## src/rtl/mips_timer.sv

```systemverilog
// mips_timer: memory-mapped countdown timer on the MEM-stage bus.
// Register map (word offsets from BASE_ADDR): +0 CTRL, +4 PRESET, +8 COUNT (RO), +C reserved.
// irq is raised when the countdown finishes and IM is set; one-shot clears EN,
// auto-reload keeps EN and emits a single-cycle irq pulse per period.
module mips_timer #(
  parameter logic [31:0] BASE_ADDR  = 32'h0000_7F00,
  parameter logic [31:0] RST_PRESET = 32'h0000_0000
) (
  input  logic        clk,
  input  logic        reset,
  input  logic [31:0] addr,
  input  logic [3:0]  byte_en,
  input  logic [31:0] wdata,
  output logic        hit,
  output logic [31:0] rdata,
  output logic        irq
);

  typedef enum logic [1:0] {
    S_IDLE = 2'd0,
    S_LOAD = 2'd1,
    S_CNT  = 2'd2,
    S_FIRE = 2'd3
  } state_t;

  state_t      state_q, state_d;
  logic        en_q, en_d;
  logic [1:0]  mode_q, mode_d;
  logic        im_q, im_d;
  logic [31:0] preset_q, preset_d;
  logic [31:0] count_q, count_d;
  logic        pending_q, pending_d;
  logic        irq_q;

  logic        wr_acc_s;
  logic        wr_ctrl_s;
  logic        wr_preset_s;
  logic        auto_reload_s;
  logic        cnt_done_s;
  logic        unused_s;

  // Only full-word stores that hit the block are accepted.
  assign hit           = (addr[31:4] == BASE_ADDR[31:4]);
  assign wr_acc_s      = hit && (byte_en == 4'hF);
  assign wr_ctrl_s     = wr_acc_s && (addr[3:2] == 2'd0);
  assign wr_preset_s   = wr_acc_s && (addr[3:2] == 2'd1);
  // MODE 1x behaves exactly like one-shot.
  assign auto_reload_s = (mode_q == 2'b01);
  // PRESET=0 loads 0 and is treated like 1 by this test.
  assign cnt_done_s    = (count_q <= 32'd1);
  assign unused_s      = ^{addr[1:0], wdata[31:4]};
  assign irq           = irq_q;

  // Current-state register of the countdown sequencer.
  always_ff @(posedge clk or negedge reset) begin
    if (!reset) begin
      state_q <= S_IDLE;
    end else begin
      state_q <= state_d;
    end
  end

  // Next-state selection of the countdown sequencer.
  always_comb begin
    state_d = state_q;
    case (state_q)
      S_IDLE:  state_d = en_q ? S_LOAD : S_IDLE;
      S_LOAD:  state_d = S_CNT;
      S_CNT: begin
        if (!en_q) begin
          state_d = S_IDLE;
        end else if (cnt_done_s) begin
          state_d = S_FIRE;
        end else begin
          state_d = S_CNT;
        end
      end
      S_FIRE:  state_d = S_IDLE;
      default: state_d = S_IDLE;
    endcase
  end

  // Register updates driven by the sequencer, with CPU stores taking priority.
  always_comb begin
    en_d      = en_q;
    mode_d    = mode_q;
    im_d      = im_q;
    preset_d  = preset_q;
    count_d   = count_q;
    pending_d = pending_q;

    case (state_q)
      S_IDLE: begin
        count_d = count_q;
      end
      S_LOAD: begin
        count_d = preset_q;
      end
      S_CNT: begin
        if (en_q && cnt_done_s) begin
          count_d   = 32'd0;
          pending_d = 1'b1;
        end else if (en_q) begin
          count_d = count_q - 32'd1;
        end else begin
          count_d = count_q;
        end
      end
      S_FIRE: begin
        if (auto_reload_s) begin
          pending_d = 1'b0;
        end else begin
          en_d = 1'b0;
        end
      end
      default: begin
        count_d = count_q;
      end
    endcase

    if (wr_ctrl_s) begin
      en_d      = wdata[0];
      mode_d    = wdata[2:1];
      im_d      = wdata[3];
      pending_d = 1'b0;
    end else if (wr_preset_s) begin
      preset_d  = wdata;
      pending_d = 1'b0;
    end else begin
      pending_d = pending_d;
    end
  end

  // Storage for CTRL, PRESET, COUNT, the pending flag and the registered irq.
  always_ff @(posedge clk or negedge reset) begin
    if (!reset) begin
      en_q      <= 1'b0;
      mode_q    <= 2'b00;
      im_q      <= 1'b0;
      preset_q  <= RST_PRESET;
      count_q   <= 32'd0;
      pending_q <= 1'b0;
      irq_q     <= 1'b0;
    end else begin
      en_q      <= en_d;
      mode_q    <= mode_d;
      im_q      <= im_d;
      preset_q  <= preset_d;
      count_q   <= count_d;
      pending_q <= pending_d;
      irq_q     <= pending_d & im_d;
    end
  end

  // Load-path read mux; misses and the reserved slot read as zero.
  always_comb begin
    rdata = 32'd0;
    if (hit) begin
      case (addr[3:2])
        2'd0:    rdata = {28'd0, im_q, mode_q, en_q};
        2'd1:    rdata = preset_q;
        2'd2:    rdata = count_q;
        default: rdata = 32'd0;
      endcase
    end else begin
      rdata = 32'd0;
    end
  end

endmodule
```

## config.mk

```make
export PLATFORM = asap7
export DESIGN_NAME = mips_timer
export DESIGN_NICKNAME = d
export VERILOG_FILES = /design/src/rtl/mips_timer.sv
export SDC_FILE = /design/constraint.sdc
export NUM_CORES = 1
export LEC_CHECK = 0
export BUFFER_PORTS_ARGS = -buffer_cell BUFx2_ASAP7_75t_R
export CAP_MARGIN = 20
export CORE_ASPECT_RATIO = 1.2
export CORE_UTILIZATION = 34
export CORNER = TC
export CTS_BUF_LIST = BUFx8_ASAP7_75t_R BUFx16f_ASAP7_75t_R
export DETAILED_ROUTE_END_ITERATION = 16
export PLACE_DENSITY = 0.52
export SLEW_MARGIN = 20
export SYNTH_ARGS = -nofsm -noshare
export SYNTH_HDL_FRONTEND = slang
export SYNTH_SLANG_ARGS = --single-unit
```

## constraint.sdc

```tcl
# times in ps, capacitances in fF
create_clock -name clk -period 650 [get_ports clk]
set_input_delay 0 -clock clk [delete_from_list [all_inputs] [get_ports clk]]
set_output_delay 0 -clock clk [all_outputs]
set_load 1 [all_outputs]
```

==> results of run 1 <==
-- timing repair --
item | in CTS | in global routing
hold buffers | 64 | 3
setup buffers | 0 | 0
endpoints found under the hold margin | 37 | 23
-- routing by layer --
metal	vias up	routed length [microns]	global-route usage, %
M7	-	0	0
M6	0	0	0
M5	0	56	2.218
M4	60	179	2.867
M3	391	1015	17.99
M2	3589	786	19.39
M1	2421	-	-
-- cell families after synthesis --
group | Yosys count | synth area share, %
xor gates and xnor gates | 1 | 0.2130
and+or+nand+nor | 233 | 30.09
AOI/OAI and AO/OA | 140 | 23.31
DFF | 72 | 36.24
buffers and inverters | 119 | 10.09
other | 1 | 0.05808
-- metrics by stage --
stage,setup slack (ps),std cells,cell area (sq um),util [%]
2_1_floorplan,341.0,637,78.41,-
3_3_place_gp,238.7,816,85.44,38.91
3_5_place_dp,229.8,816,85.44,38.91
4_1_cts,227.9,896,92.32,42.05
5_1_grt,205.2,901,93.18,42.44
6_report,220.3,901,93.18,42.44
-- final cells by class --
class | instances | area (sq um) | share of cell area, %
multi-input cells | 374 | 40.37 | 43.33
flip-flops and latches | 72 | 27.29 | 29.29
repair buffers | 178 | 13.59 | 14.58
well taps | 120 | 3.499 | 3.755
tie cells | 72 | 3.149 | 3.380
inverters | 69 | 3.062 | 3.286
clock buffers | 11 | 1.925 | 2.065
clock inverters | 5 | 0.2916 | 0.3129
-- flip-flops by register name, indices dropped and copies added (netlist names) --
register   cells
count_q       32
en_q           1
im_q           1
irq            1
mode_q         2
pending_q      1
preset_q      32
state_q        2
-- how the worst min path moves through the flow --
stage | startpoint | to | slack [ps] | cells past startpoint
2_1_floorplan | reset | count_q[0]$_DFFE_PN0P_ | -21 | 0
3_3_place_gp | wdata[17] | preset_q[17]$_DFFE_PN0P_ | 29 | 2
3_5_place_dp | wdata[17] | preset_q[17]$_DFFE_PN0P_ | 29 | 2
4_1_cts | wdata[3] | im_q$_DFF_PN0_ | 4 | 4
5_1_grt | wdata[17] | preset_q[17]$_DFFE_PN0P_ | 4 | 4
6_report | wdata[17] | preset_q[17]$_DFFE_PN0P_ | 5 | 4
-- cells in the mapped netlist (all sizes together) (9+ instances only) --
master / count
DFFASRHQN: 72
INV: 69
AND3: 60
BUF: 50
AND2: 45
AO21: 42
AND4: 39
OAI22: 32
NOR2: 21
AO32: 20
AND5: 18
NAND2: 18
OR3: 13
AO221: 10
OR4: 9
-- worst register-to-register path, stage by stage, from the launching register on --
cell and delay [ps]:
DFFASRHQNx1 98, INVx1 104, AOI21x1 40, INVx2 77, AND5x1 67, AO211x2 26
-- power by group through the flow --
| stage | clock network, uW | registers [uW] | logic (uW) |
|---|---|---|---|
| finish | 109 | 70.3 | 26.7 |
| global route | 114 | 70.2 | 28.3 |
| CTS | 110 | 70.3 | 25.1 |
| detailed placement | 0 | 72.1 | 18.7 |
| global placement | 0 | 72.1 | 18.6 |
| floorplan | 0 | 72.1 | 8.33 |
==> metrics, run 1 <==
status=complete, no violations; DRC viols=0; sequential power share=34.2%; most frequent cells in the layout=BUFx2, DFFASRHQNx1, TIEHIx1; PD cells=about 2200 nW/um^2; Total Routed Length=between 2 and 2.5 mm; vias per inst=7.171; internal power=between 100 and 150 uW; grt total ovfl=0; leading cell type in the layout, fill and taps excluded=BUFx2; CP Cell Sequence=INVx1 -> AOI21x1 -> INVx2 -> AND5x1 -> AO211x2; Final nets=846; Min-Delay Path Class=in2reg; Clock power frac=a little over half; antenna cells=0; r2r setup slk=220 ps; worst r2r path cells=5; max_slew headroom=26.33%; routability cong.=0.5526; Slowest-stage cell, CP=INVx1; dominant cells by area after synthesis=DFFASRHQNx1, AND3x1, OAI22x1, AND2x2, AO21x1; starting density of the core=34.30%; Max Root-Sink Buffers=2; critical path type=reg2reg; Yosys cell types=39; Port-buffer cells=101; Critical Path Sink Type=register; ratio of cells with drive above 1 in the final layout=34.44%; core box area=219.6 sq um; Initial DRT Pass Iterations=4; CTS buffer count=9; TritonCTS clock tree=built; Fillers=between 1000 and 1500; final setup vio count=0; Final Cycle Share=roughly two thirds; crit-path max cell delay=103 ps; Switching Share=30.71%; cells after synthesis=566; H-tree depth=3; Leakage Power=around 0.08 uW; Slew Viols, Final=0; Die Area=285.2 sq um; Worst Path Required=686 ps; number of synthesized register bits=between 70 and 80; clock tree sinks=72; DP HPWL=roughly 1.4 mm; Combinational Power Share=between 10% and 20%; Die Ht=18.30 microns; CP Launch Type=register; first-pass GRT wire length=3.222 mm; Synthesis Warnings=1; critical path depth in cells=5; Buf/Inv on CP=2; post-DR wirelength/cell=2.261 microns; insertion delay to the later sink of the worst-skew pair=approximately 55 ps; net switching power=63.12 uW; Critical R2R Launch=state_q[0]$_DFF_PN0_; Site Rows=60; Worst Path Max Fanout=36; worst-margin pin slew=235.7 ps; crit path capture=count_q[21]$_DFFE_PN0P_; vias post-DR=6461; setup tns final=0 ps; Hold Slack=between 4 and 5 ps; Area Growth Syn to Fin=23.74%; CTS root buf=BUFx8; Worst Skew=3.641 ps; Peak supply drop=1.049 mV; CTS resizes=0; Mapped Avg Cell Area=~0.13 sq um; Peak Freq=2327 MHz; io pins=104; Detail Route Antenna Nets=0; share of the synthesized area in the top cell type=36.24%; mapped cell area=75.31 sq um; total track usage=8.704%; Iter 0 DRT Violations=133; RSZ-0062 raised after global routing=false; sequential fraction of the synthesis area=36.24%; cell type with the largest total area after synthesis=DFFASRHQNx1; asr flop ratio synth=100.0%; largest net degree at the start of global routing=73; critical path startpoint=state_q[0]$_DFF_PN0_; ys flop type=DFFASRHQNx1; max-capacitance violation count=0; Worst Path Arrival=466 ps; die width=15.59 microns; Final Hold Fails=0; CP delay by family, top=buffers and inverters; vias in the first global route=6234; Tot Pwr=205.5 uW; Reg clk slew, reported paths=15 ps; r2r endpoint=count_q[21]$_DFFE_PN0P_; Tmin final=429.7 ps
No activity file was read; power rests on OpenSTA's default activity.
==> run 2: changes to the inputs <==
--- a/config.mk
+++ b/config.mk
@@ -5,6 +5,7 @@
 export SDC_FILE = /design/constraint.sdc
 export NUM_CORES = 1
 export LEC_CHECK = 0
+export ABC_AREA = 1
 export BUFFER_PORTS_ARGS = -buffer_cell BUFx2_ASAP7_75t_R
 export CAP_MARGIN = 20
 export CORE_ASPECT_RATIO = 1.2
@@ -12,7 +13,7 @@
 export CORNER = TC
 export CTS_BUF_LIST = BUFx8_ASAP7_75t_R BUFx16f_ASAP7_75t_R
 export DETAILED_ROUTE_END_ITERATION = 16
-export PLACE_DENSITY = 0.52
+export PLACE_DENSITY = 0.51
 export SLEW_MARGIN = 20
 export SYNTH_ARGS = -nofsm -noshare
 export SYNTH_HDL_FRONTEND = slang
==> constraint.sdc (replaced) <==
# times in ps, capacitances in fF
create_clock -name clk -period 410 [get_ports clk]
set_input_delay 0 -clock clk [delete_from_list [all_inputs] [get_ports clk]]
set_output_delay 0 -clock clk [all_outputs]
set_load 1 [all_outputs]
==> run 2 against run 1 <==
Effect of this change: utilization increased by 2.0 points; setup slack got worse by 160 ps; count of clock-buffer cells in the layout unchanged; total power increased by 65%; combinational power increased by 79%; clock power increased by 63%; sequential cell count unchanged; critical path type unchanged.
==> metrics, run 2 <==
status=complete, no violations; Reg clk slew, reported paths=17 ps; Final Hold Fails=0; internal power=230.8 uW; Port-buffer cells=just over 100; Switching Share=31.72%; Worst Path Max Fanout=33; Yosys cell types=34; share of the synthesized area in the top cell type=34.19%; Detail Route Antenna Nets=0; adder-cell area share of the yosys netlist=0%; first-pass GRT wire length=approximately 3 mm; DRC viols=0; mapped cell area=79.84 sq um; Iter 0 DRT Violations=98; post-DR wirelength/cell=roughly 1.8 microns; largest net degree at the start of global routing=63; CTS root buf=BUFx8; vias post-DR=6296; Tmin final=351.0 ps; clock tree sinks=72; Clock power frac=52.7%; Top Registers=count_q: 32 flops, preset_q: 32 flops; antenna cells=0; Compound-Gate Fraction of Synth Area=24.25%; Post-synth top cells=INVx1, NAND2x1, DFFASRHQNx1, OAI21x1, AND3x1; routability cong.=0.5505; Worst Path Arrival=just under 400 ps; Mapped Avg Cell Area=roughly 0.13 sq um; final setup vio count=0; xor/xnor share of the synthesized area=under 10%; Slowest-stage cell, CP=DFFASRHQNx1; die width=15.99 microns; Total Routed Length=around 1.8 mm; Area Growth Syn to Fin=27.58%; ratio of cells with drive above 1 in the final layout=between 30% and 40%; H-tree depth=3; Final nets=964; r2r setup slk=59 ps; Initial DRT Pass Iterations=4; largest family of logic cells by synthesized area=simple AND/OR/NAND/NOR gates; leading cell type in the layout, fill and taps excluded=BUFx2; worst-margin pin slew=258.4 ps; dominant cells by area after synthesis=DFFASRHQNx1, NAND2x1, OAI21x1, INVx1, AND3x1; Min-Delay Path Class=in2reg; ys flop type=DFFASRHQNx1; vias in the first global route=6433; Peak supply drop=between 1.5 and 2 mV; Buf/Inv on CP=2; sequential fraction of the synthesis area=34.19%; Critical Path Sink Type=register; asr flop ratio synth=100.0%; Die Ht=roughly 19 microns; Final Cycle Share=roughly 86%; insertion delay to the later sink of the worst-skew pair=55 ps; Combinational Power Share=14.2%; Synthesis Warnings=1; Leakage Power=a little under 0.09 uW; RSZ-0062 raised after global routing=false; Peak Freq=2849 MHz; Worst Skew=around 3.3 ps; simple-gate share of the synthesized area=~29%; Post-CTS Setup Bufs=0; vias per inst=6.167; Slew Viols, Final=0; CTS buffer count=9; Site Rows=61; Hold Slack=2.810 ps; CP delay by family, top=simple AND/OR/NAND/NOR gates; crit-path max cell delay=~64 ps; total track usage=under 10%; DP HPWL=1.323 mm; max-capacitance violation count=0; sequential power share=33.2%; cells after synthesis=633; core box area=around 230 sq um; Worst Path Required=444 ps; CP Cell Sequence=INVx2 -> NOR2x1 -> NAND2x2 -> AND2x4 -> INVx2 -> OA21x2 -> AOI22x1; max_slew headroom=19.25%; setup tns final=0 ps; crit-path most repeated cell=INVx2; most common cell in the netlist=INVx1; critical path type=reg2reg; grt total ovfl=0; Die Area=300.4 sq um; cell type with the largest total area after synthesis=DFFASRHQNx1; most frequent cells in the layout=BUFx2, INVx1, NAND2x1; Max Root-Sink Buffers=2; starting density of the core=approximately a third; CP Launch Type=register; io pins=104; number of synthesized register bits=72; PD cells=between 3000 and 4000 nW/um^2; TritonCTS clock tree=built; net switching power=107.3 uW
run 2: cell type report:
class                      count  area (sq um)
clock buffer                  11         1.925
clock inverter                 5        0.3791
fill                        1276         127.6
inverter                     123         5.424
multi-input combinational    407         44.63
sequential                    72         27.29
tap                          122         3.558
tie                           72         3.149
timing repair buffer         209         15.50
run 2: per-stage QoR:
step	util [%]	instance area (sq um)	power [uW]	setup WS [ps]	std cells
6_report	44.39	101.9	338.2	58.98	1021
3_3_place_gp	40.27	92.41	147.7	62.34	907
3_5_place_dp	40.27	92.41	147.9	59.98	907
4_1_cts	44.39	101.9	342.1	61.01	1021
5_1_grt	44.39	101.9	350.9	47.08	1021
2_1_floorplan	-	82.95	130.4	108.4	704
run 2: worst register-to-register path: stages, from the launching register on:
cell and delay, ps:
DFFASRHQNx1 64, INVx2 20, NOR2x1 39, NAND2x2 46, AND2x4 43, INVx2 56
OA21x2 49, AOI22x1 14
run 2: power groups by stage:
stage | clock (uW) | sequential, uW | combinational [uW]
floorplan | 0 | 115 | 15.2
global placement | 0 | 115 | 32.5
detailed placement | 0 | 115 | 32.7
CTS | 182 | 112 | 47.9
global route | 188 | 112 | 50.9
finish | 178 | 112 | 47.9
run 2: cells by family after synthesis:
kind of cell              Yosys count
and+or+nand+nor                   232
AOI/OAI and AO/OA                 160
buffers and inverters             153
DFF                                72
xor gates and xnor gates           15
other                               1
run 2: worst paths after layout:
check                                                 to              startpoint  depth (start not counted)
worst min-delay path             preset_q[2]$_DFFE_PN0P_                wdata[2]                          5
min in group asynchronous        preset_q[9]$_DFFE_PN0P_                   reset                          5
worst min register to register    count_q[3]$_DFFE_PN0P_  count_q[3]$_DFFE_PN0P_                          1
worst max register to register    count_q[0]$_DFFE_PN0P_    state_q[0]$_DFF_PN0_                          7
max in group asynchronous       preset_q[22]$_DFFE_PN0P_                   reset                          5
worst max-delay path              count_q[0]$_DFFE_PN0P_    state_q[0]$_DFF_PN0_                          7
run 2: metal layers:
metal,wire [microns],vias up,share of wire [%],GRT usage (%)
M1,-,2498,-,-
M2,683,3487,37,15.42
M3,975,257,53,17.28
M4,125,54,6.8,2.115
M5,57,0,3.1,2.628
M6,0,0,0,0
M7,0,-,0,0
run 2: what timing repair did:
item | CTS | global route
gates resized for setup | 0 | 0
hold buffers | 98 | 0
setup endpoints to repair | 0 | 0
hold endpoints to repair | 47 | 0
==> run 3: changes to the inputs <==
--- a/config.mk
+++ b/config.mk
@@ -14,6 +14,7 @@
 export CTS_BUF_LIST = BUFx8_ASAP7_75t_R BUFx16f_ASAP7_75t_R
 export DETAILED_ROUTE_END_ITERATION = 16
 export PLACE_DENSITY = 0.51
+export REMOVE_ABC_BUFFERS = 1
 export SLEW_MARGIN = 20
 export SYNTH_ARGS = -nofsm -noshare
 export SYNTH_HDL_FRONTEND = slang
==> run 3 against run 2 <==
Effect of this change: sequential share of layout area hardly changed; first-iteration DRC count is 6.1% lower; via count is 0.13% higher; die area stayed put.
==> metrics, run 3 (synthesis results as in run 2) <==
placed insts=905; grt total ovfl=0; final setup vio count=0; worst r2r path cells=7; Slowest-stage cell, CP=INVx2; Site Rows=61; TritonCTS clock tree=built; Top Registers=count_q: 32 flops, preset_q: 32 flops; DP HPWL=1.317 mm; Critical Path Sink Type=register; first-pass GRT wire length=2.988 mm; vias per inst=6.180; Detail Route Antenna Nets=0; Post-CTS Hold Buffers=99; Tmin final=357.6 ps; leading cell type in the layout, fill and taps excluded=BUFx2; r2r setup slk=52 ps; Leakage Power=a little under 0.09 uW; CTS buffer count=9; Die Ht=18.79 microns; Worst Path Max Fanout=33; CTS root buf=BUFx8; Worst Skew=3.422 ps; Final Cycle Share=87.22%; Worst Path Arrival=391 ps; critical path type=reg2reg; Buf/Inv on CP=2; crit-path most repeated cell=INVx2; total track usage=7.710%; Hold EP=im_q$_DFF_PN0_; Final nets=963; Finished Layout Cells=1020; insertion delay to the later sink of the worst-skew pair=55 ps; most frequent cells in the layout=BUFx2, INVx1, NAND2x1; Worst Path Required=443 ps; max_slew headroom=33.34%; Hold Slack=around 2.8 ps; CP Cell Sequence=INVx2 -> NOR2x1 -> NAND2x2 -> AND2x4 -> INVx2 -> OA21x2 -> AOI22x1; CTS resizes=0; io pins=104; Min-Delay Path Class=in2reg; crit-path max cell delay=76 ps; ratio of cells with drive above 1 in the final layout=35.08%; Hold Startpoint=addr[2]; core box area=229.5 sq um; Area Growth Syn to Fin=27.48%; antenna cells=0; r2r endpoint=count_q[9]$_DFFE_PN0P_; DRC viols=0; routability cong.=0.5386; vias in the first global route=around 6300; largest net degree at the start of global routing=40; Fillers=about 1300; worst-margin pin slew=213.3 ps; Final Hold Fails=0; Port-buffer cells=101; Hold Crit Depth=5; PD cells=roughly 3300 nW/um^2; Post-CTS Setup Bufs=0; vias post-DR=6304; max-capacitance violation count=0; clock tree sinks=a little over 70; Slew Viols, Final=0; RSZ-0062 raised after global routing=false; Critical R2R Launch=state_q[0]$_DFF_PN0_; status=complete, no violations; Total Routed Length=~1.9 mm; CP Launch Type=register; Peak Freq=2797 MHz; Peak supply drop=1.408 mV; die width=15.99 microns; H-tree depth=3; Tot Pwr=337.2 uW; post-DR wirelength/cell=between 1.5 and 2 microns; Initial DRT Pass Iterations=4; Die Area=300.4 sq um; starting density of the core=between 30% and 40%; Reg clk slew, reported paths=18 ps; CP delay by family, top=simple AND/OR/NAND/NOR gates; Iter 0 DRT Violations=92; Max Root-Sink Buffers=2
==> run 3: worst max path at each step <==
stage,to,depth (start not counted),slack (ps),from
6_report,count_q[9]$_DFFE_PN0P_,7,52,state_q[0]$_DFF_PN0_
5_1_grt,count_q[3]$_DFFE_PN0P_,7,40,state_q[0]$_DFF_PN0_
4_1_cts,count_q[14]$_DFFE_PN0P_,7,53,state_q[0]$_DFF_PN0_
3_5_place_dp,count_q[14]$_DFFE_PN0P_,7,54,state_q[0]$_DFF_PN0_
3_3_place_gp,count_q[16]$_DFFE_PN0P_,7,57,state_q[0]$_DFF_PN0_
2_1_floorplan,count_q[11]$_DFFE_PN0P_,5,-51,state_q[1]$_DFF_PN0_
==> run 3: report_power, final <==
part | total [uW] | internal (uW) | switching, uW | leakage, uW
Sequential | 112 | 112 | 0.0000148 | 0.0101
Clock | 177 | 89.9 | 86.7 | 0.00300
Combinational | 48.4 | 23.0 | 25.3 | 0.0758
Total | 337 | 225 | 112 | 0.0890
==> run 3: stage by stage <==
step | utilization [%] | setup TNS, ps | worst slack, ps | instance area, sq um
finish | 44.36 | 0 | 52.41 | 101.8
global route | 44.36 | 0 | 39.82 | 101.8
CTS | 44.36 | 0 | 53.09 | 101.8
detailed placement | 40.22 | 0 | 53.61 | 92.29
global placement | 40.22 | 0 | 57.16 | 92.29
floorplan | - | -1347 | -51.31 | 80.50
==> run 3: metal layers <==
layer | GRT usage (%) | up-vias | wire length [microns]
M1 | - | 2496 | -
M2 | 15.80 | 3503 | 718
M3 | 17.13 | 235 | 973
M4 | 1.728 | 70 | 94
M5 | 2.738 | 0 | 79
M6 | 0 | 0 | 0
M7 | 0 | - | 0
==> run 3: tightest hold or removal path: stages <==
cell     delay (ps)
BUFx2            13
BUFx2            25
OAI21x1          11
NAND2x1          14
INVx1             8
==> run 3: cell type report <==
class | count | area [sq um] | area share [%]
multi-input cells | 407 | 44.63 | 43.85
flip-flops and latches | 72 | 27.29 | 26.82
repair buffers | 208 | 15.45 | 15.18
inverters | 123 | 5.424 | 5.329
well taps | 122 | 3.558 | 3.495
tie cells | 72 | 3.149 | 3.094
clock buffers | 10 | 1.750 | 1.719
clock inverters | 6 | 0.5249 | 0.5157
